--- src/rtl/ones_mod_detector.sv ---
// Counts qualifying serial bits modulo MOD, flags multiples of MOD and grades each frame.
// One-cycle latency on all registered outputs; no backpressure (every valid bit is consumed).
module ones_mod_detector #(
  parameter  int MOD = 4,
  parameter  int PW  = 16,
  localparam int CW  = (MOD > 1) ? $clog2(MOD) : 1
) (
  input  logic          clk,
  input  logic          reset,
  input  logic          clear,
  input  logic          din_valid,
  input  logic          din,
  input  logic          count_zeros,
  input  logic          frame_end,
  output logic [CW-1:0] count,
  output logic          detected,
  output logic          wrap_pulse,
  output logic          result_valid,
  output logic          result_pass,
  output logic [PW-1:0] pass_frames
);

  localparam logic [CW-1:0] LAST = CW'(MOD - 1);

  logic [CW-1:0] count_q, count_d, next_cnt;
  logic          wrap_q, wrap_d;
  logic          rv_q, rv_d;
  logic          rp_q, rp_d;
  logic [PW-1:0] pf_q, pf_d;
  logic          qual;
  logic          at_last;

  always_comb begin
    count_d  = count_q;
    wrap_d   = 1'b0;
    rv_d     = 1'b0;
    rp_d     = rp_q;
    pf_d     = pf_q;
    qual     = din_valid & (din ^ count_zeros);
    // Explicit compare against MOD-1 so non-power-of-2 moduli wrap correctly.
    at_last  = (count_q == LAST);
    next_cnt = count_q;
    if (qual) begin
      next_cnt = at_last ? '0 : count_q + CW'(1);
    end

    if (clear) begin
      count_d = '0;
    end else if (din_valid) begin
      wrap_d = qual & at_last;
      if (frame_end) begin
        count_d = '0;
        rv_d    = 1'b1;
        rp_d    = (next_cnt == '0);
        if ((next_cnt == '0) && (pf_q != '1)) begin
          pf_d = pf_q + PW'(1);
        end
      end else begin
        count_d = next_cnt;
      end
    end
  end

  always_ff @(posedge clk) begin
    if (!reset) begin
      count_q <= '0;
      wrap_q  <= 1'b0;
      rv_q    <= 1'b0;
      rp_q    <= 1'b0;
      pf_q    <= '0;
    end else begin
      count_q <= count_d;
      wrap_q  <= wrap_d;
      rv_q    <= rv_d;
      rp_q    <= rp_d;
      pf_q    <= pf_d;
    end
  end

  assign count        = count_q;
  assign detected     = (count_q == '0);
  assign wrap_pulse   = wrap_q;
  assign result_valid = rv_q;
  assign result_pass  = rp_q;
  assign pass_frames  = pf_q;

endmodule

--- config.mk ---
export PLATFORM = asap7
export DESIGN_NAME = ones_mod_detector
export DESIGN_NICKNAME = d
export VERILOG_FILES = /design/src/rtl/ones_mod_detector.sv
export SDC_FILE = /design/constraint.sdc
export NUM_CORES = 1
export LEC_CHECK = 0
export ABC_AREA = 1
export BUFFER_PORTS_ARGS = -buffer_cell BUFx2_ASAP7_75t_R
export CAP_MARGIN = 10
export CORE_MARGIN = 1.2
export CORE_UTILIZATION = 45
export CORNER = BC
export DETAILED_ROUTE_END_ITERATION = 10
export PLACE_DENSITY = 0.68
export SKIP_LAST_GASP = 1
export SLEW_MARGIN = 20
export SYNTH_ARGS = -nofsm -noshare
export SYNTH_HDL_FRONTEND = slang
export SYNTH_SLANG_ARGS = --single-unit
--- constraint.sdc ---
# times in ps, capacitances in fF
create_clock -name clk -period 578 [get_ports clk]
set_clock_uncertainty 10 [all_clocks]
set_input_delay 86.7 -clock clk [delete_from_list [all_inputs] [get_ports clk]]
set_output_delay 86.7 -clock clk [all_outputs]
set_load 1 [all_outputs]
# ---- After elaboration in Yosys (flattened, before gate mapping)
# Cells that the tools add are included.
# Widths: inputs -> output; s select.
dict set report word_totals {
  regBits 21
  input_bits 7
  elab_cells 26
}
dict set report classes {
  addsub 2
  n_eq_ne 2
  muxes 4
  n_bitwise 6
  n_reduce_logical 7
}
# op count
set ops {}
lappend ops {{$add 16x1->16 const B} 1}
lappend ops {{$ne 16x16->1 const B} 1}
lappend ops {{$mux 2} 3}
lappend ops {{$logic_not 2->1} 2}
lappend ops {{$reduce_and 4->1} 1}
lappend ops {{$not 1->1} 3}
lappend ops {{$reduce_and 3->1} 1}
lappend ops {{$reduce_or 3->1} 1}
lappend ops {{$add 2x1->2 const B} 1}
lappend ops {{$and 1x1->1} 2}
lappend ops {{$eq 2x2->1 const B} 1}
lappend ops {{$reduce_or 2->1} 1}
lappend ops {{$logic_and 1x1->1} 1}
lappend ops {{$mux 1} 1}
lappend ops {{$xor 1x1->1} 1}

# ---- Logic depth before layout (Yosys ltp)
dict set report logic_depth {
  depth_word 6
  depth_mapped 10
  ltp_nobuf 10
}

# ---- Worst setup path before layout
# No wires, ideal clock.
dict set report synth_path {
  kind {input-to-reg}
  from {input port count_zeros}
  to {register rp_q, in the netlist result_pass}
  setup_ps 15.1
  arrival_time_ps 215.1
  required_ps 552.9
  setup_slack_ps 337.8
  cell_stages 7
  path_buffers 1
  cell_sequence {XOR2x2 NAND2x1 XOR2x2 INVx2 NOR2x2 BUFx6f OA21x2}
}
dict set report synth_via {
  elab_chain_len 4
}
# item line
set synth_lines {}
lappend synth_lines {{start: declaration} 13} ;# input logic count_zeros,
lappend synth_lines {{$xor 1x1->1} 39} ;# qual = din_valid & (din ^ count_zeros);
lappend synth_lines {{$and 1x1->1} 39}
lappend synth_lines {{$mux 2} 43} ;# if (qual) begin
lappend synth_lines {{$logic_not 2->1} 54} ;# rp_d = (next_cnt == '0);
lappend synth_lines {{end signal: assignment} 75} ;# rp_q <= rp_d;
lappend synth_lines {{end: declaration} 28} ;# logic rp_q, rp_d;
# No other way between the ends.
# A chain may end at the register's enable or synchronous reset.

# ---- Worst setup path in the final report
dict set report layout_path {
  from {register pf_q[0], in the netlist pass_frames[0]}
  to {register pf_q[11], in the netlist pass_frames[11]}
}
dict set report layout_via {
  elab_chain_len 3
}
# item line
set layout_lines {}
lappend layout_lines {{start: declaration} 29} ;# logic [PW-1:0] pf_q, pf_d;
lappend layout_lines {{start signal: assignment} 76} ;# pf_q <= pf_d;
lappend layout_lines {{parallel branches: the longest is 3 deep, another holds $add 16x1->16} n/a}
# Several ways; the timed one is not identified.

==> reports/qor.yml <==
fin_crit_sh_pct: 43.7
start_kind: "register"
clock_path_buffers: 2
worst_ep_required_time_ps: 595
finalInstanceArea_um2: 25.0
wl_m2_um: 145
die_w_um: 9.34
wl_um: 367
vias_per_cell: 5.42
drc: 0
worstSetupPathType: "reg -> reg"
grt_max_degree: 16
routabilityCongestion: 0.496
tritoncts: "built"
grt_pass1_wl_um: 613
grt.busiest_layer: "M3"
grtUsageTotal_pct: 5.46
ir_worst_vdd_uv: 1020
dpl.hpwl_um: 297
grt_use_m4_pct: 2.05
cts_max_level: 1
cts_buffers: 3
final_cell_mix: "32 x BUFx2, 30 x INVx1, 26 x NAND2x1"
grt_pass1_vias: 1459
relSlewSlack_pct: 74.8
ctsHoldBuffers: 0
mostFrequentLayoutCell: "BUFx2"
seq_area_frac_synth_pct: 28.2
start_util_pct: 46.9
setup_violations: 0
drv_cap: 0
status: "finished, final reports clean"
dieArea_um2: 87.3
crit_fanout: 15
portBuffers: 28
drive_gt1_share_pct: 31.1
worstHoldPathType: "reg -> reg"
nNetsFinal: 214
syn_area_per_cell_um2: 0.121
cts.reportedPaths.clkPinSlew_ps: 27
core-area_um2: 46.3
hold_violations: 0
clock.fmax_mhz: 3960
rows: 25
worstMarginPinSlew_ps: 80.8
wl_per_cell_um: 1.43
synth_cell_type_count: 24
io_pins: 29
clk_latency_ps: 35
m3_length_um: 180
ctsRootBufferMaster: "BUFx2"
cp-end-kind: "register"
ys_warn_count: 1
cts_resized: 0
postCtsSetupBuffers: 0
wl_m4_um: 22
arrival_ps: 270
synthesis.nets: 186
drv_slew: 0
powerDensity_nw_per_um2: 4010
ys_ff_latch: 21
finalSetupTns_ps: 0
grtUsagem3_pct: 11.2
cts.sinks: 21
drtPass1Iterations: 2
rsz0062_at_grt: "false"
p_total_uw: 100
syn_area_um2: 21.7
placed_cell_area_um2: 24.7
drt_iter0_drc: 1
area_growth_pct: 15.1
use_m2_pct: 11.0
ant_nets: 0
period_minus_slack_ps: 252
die_h_um: 9.34
grt_overflow_total: 0
synthCells: 179
vias: 1388
p_leak_uw: 0.0147
diodes: 0
-- synth_stat cells, drive strengths merged --
cell	instances	share of area [%]
XOR2	8	5.9
AND5	1	0.54
AND3	2	0.81
BUF	5	2.4
AO21	1	0.40
DFFHQN	21	28
NOR2	26	12
XNOR2	2	1.5
AND2	10	4.0
NAND3	13	10
OR4	2	0.94
OAI21	10	5.4
NAND2	28	12
AND4	1	0.47
OA211	1	0.54
AOI21	14	7.5
INV	31	6.3
OA21	3	1.4
-- cell type report --
type                            instances  area, µm²
Clock buffer                            4      0.292
Inverter                               31       1.37
Fill cell                             265       21.3
Timing Repair Buffer                   28       2.04
Multi-Input combinational cell        122       13.7
Tap cell                               50       1.46
Sequential cell                        21       6.12
-- worst max-delay path, stage by stage, from the launching register on --
cell and delay [ps]:
DFFHQNx1 57, NOR2x2 21, NAND2x2 20, NOR2x2 19, NAND2x2 41, NAND3x2 31, AND2x2 27, NOR2x1 8
-- power breakdown --
group          internal [µW]  total [µW]  switching (µW)  leakage [µW]
Combinational           6.79        16.6            9.76        0.0111
Clock                   9.29        26.9            17.6      0.000174
Sequential              55.5        56.6            1.02       0.00346
-- cells by family after synthesis --
| group | after synthesis | share of synthesized area (%) |
|---|---|---|
| compound gates | 29 | 15.3 |
| buf+inv | 36 | 8.74 |
| xor+xnor | 10 | 7.39 |
| simple gates | 83 | 40.4 |
| flops | 21 | 28.2 |
-- metrics by stage --
| step | hold slack (ps) | instances | worst slack [ps] | util, % |
|---|---|---|---|---|
| 5_1_grt | 32.8 | 256 | 314 | 53.9 |
| 4_1_cts | 31.2 | 256 | 328 | 53.9 |
| 3_5_place_dp | 30.0 | 252 | 298 | 53.3 |
| 2_1_floorplan | 28.3 | 179 | 338 | - |
| 3_3_place_gp | 29.7 | 252 | 303 | 53.3 |
| 6_report | 31.0 | 256 | 326 | 53.9 |
-- path summary, 6_finish.rpt --
| check | cells past startpoint | slack (ps) | to | start |
|---|---|---|---|---|
| setup / recovery | 7 | 326 | pass_frames[11] | pass_frames[0] |
| hold / removal | 1 | 31 | pass_frames[6] | pass_frames[6] |
| setup reg to reg | 7 | 326 | pass_frames[11] | pass_frames[0] |
| hold reg to reg | 1 | 31 | pass_frames[6] | pass_frames[6] |
-- flip-flops by register name (all words and copies together) (netlist names) --
| name | count |
|---|---|
| result_pass | 1 |
| wrap_pulse | 1 |
| count | 2 |
| pass_frames | 16 |
| result_valid | 1 |
-- per-layer routing --
metal | part of all wire [%] | up-vias
M7 | 0 | -
M6 | 0 | 0
M5 | 4.9 | 0
M4 | 6.0 | 20
M3 | 49 | 49
M2 | 40 | 712
M1 | - | 607
Note: power is estimated with default switching activity, not from simulation.
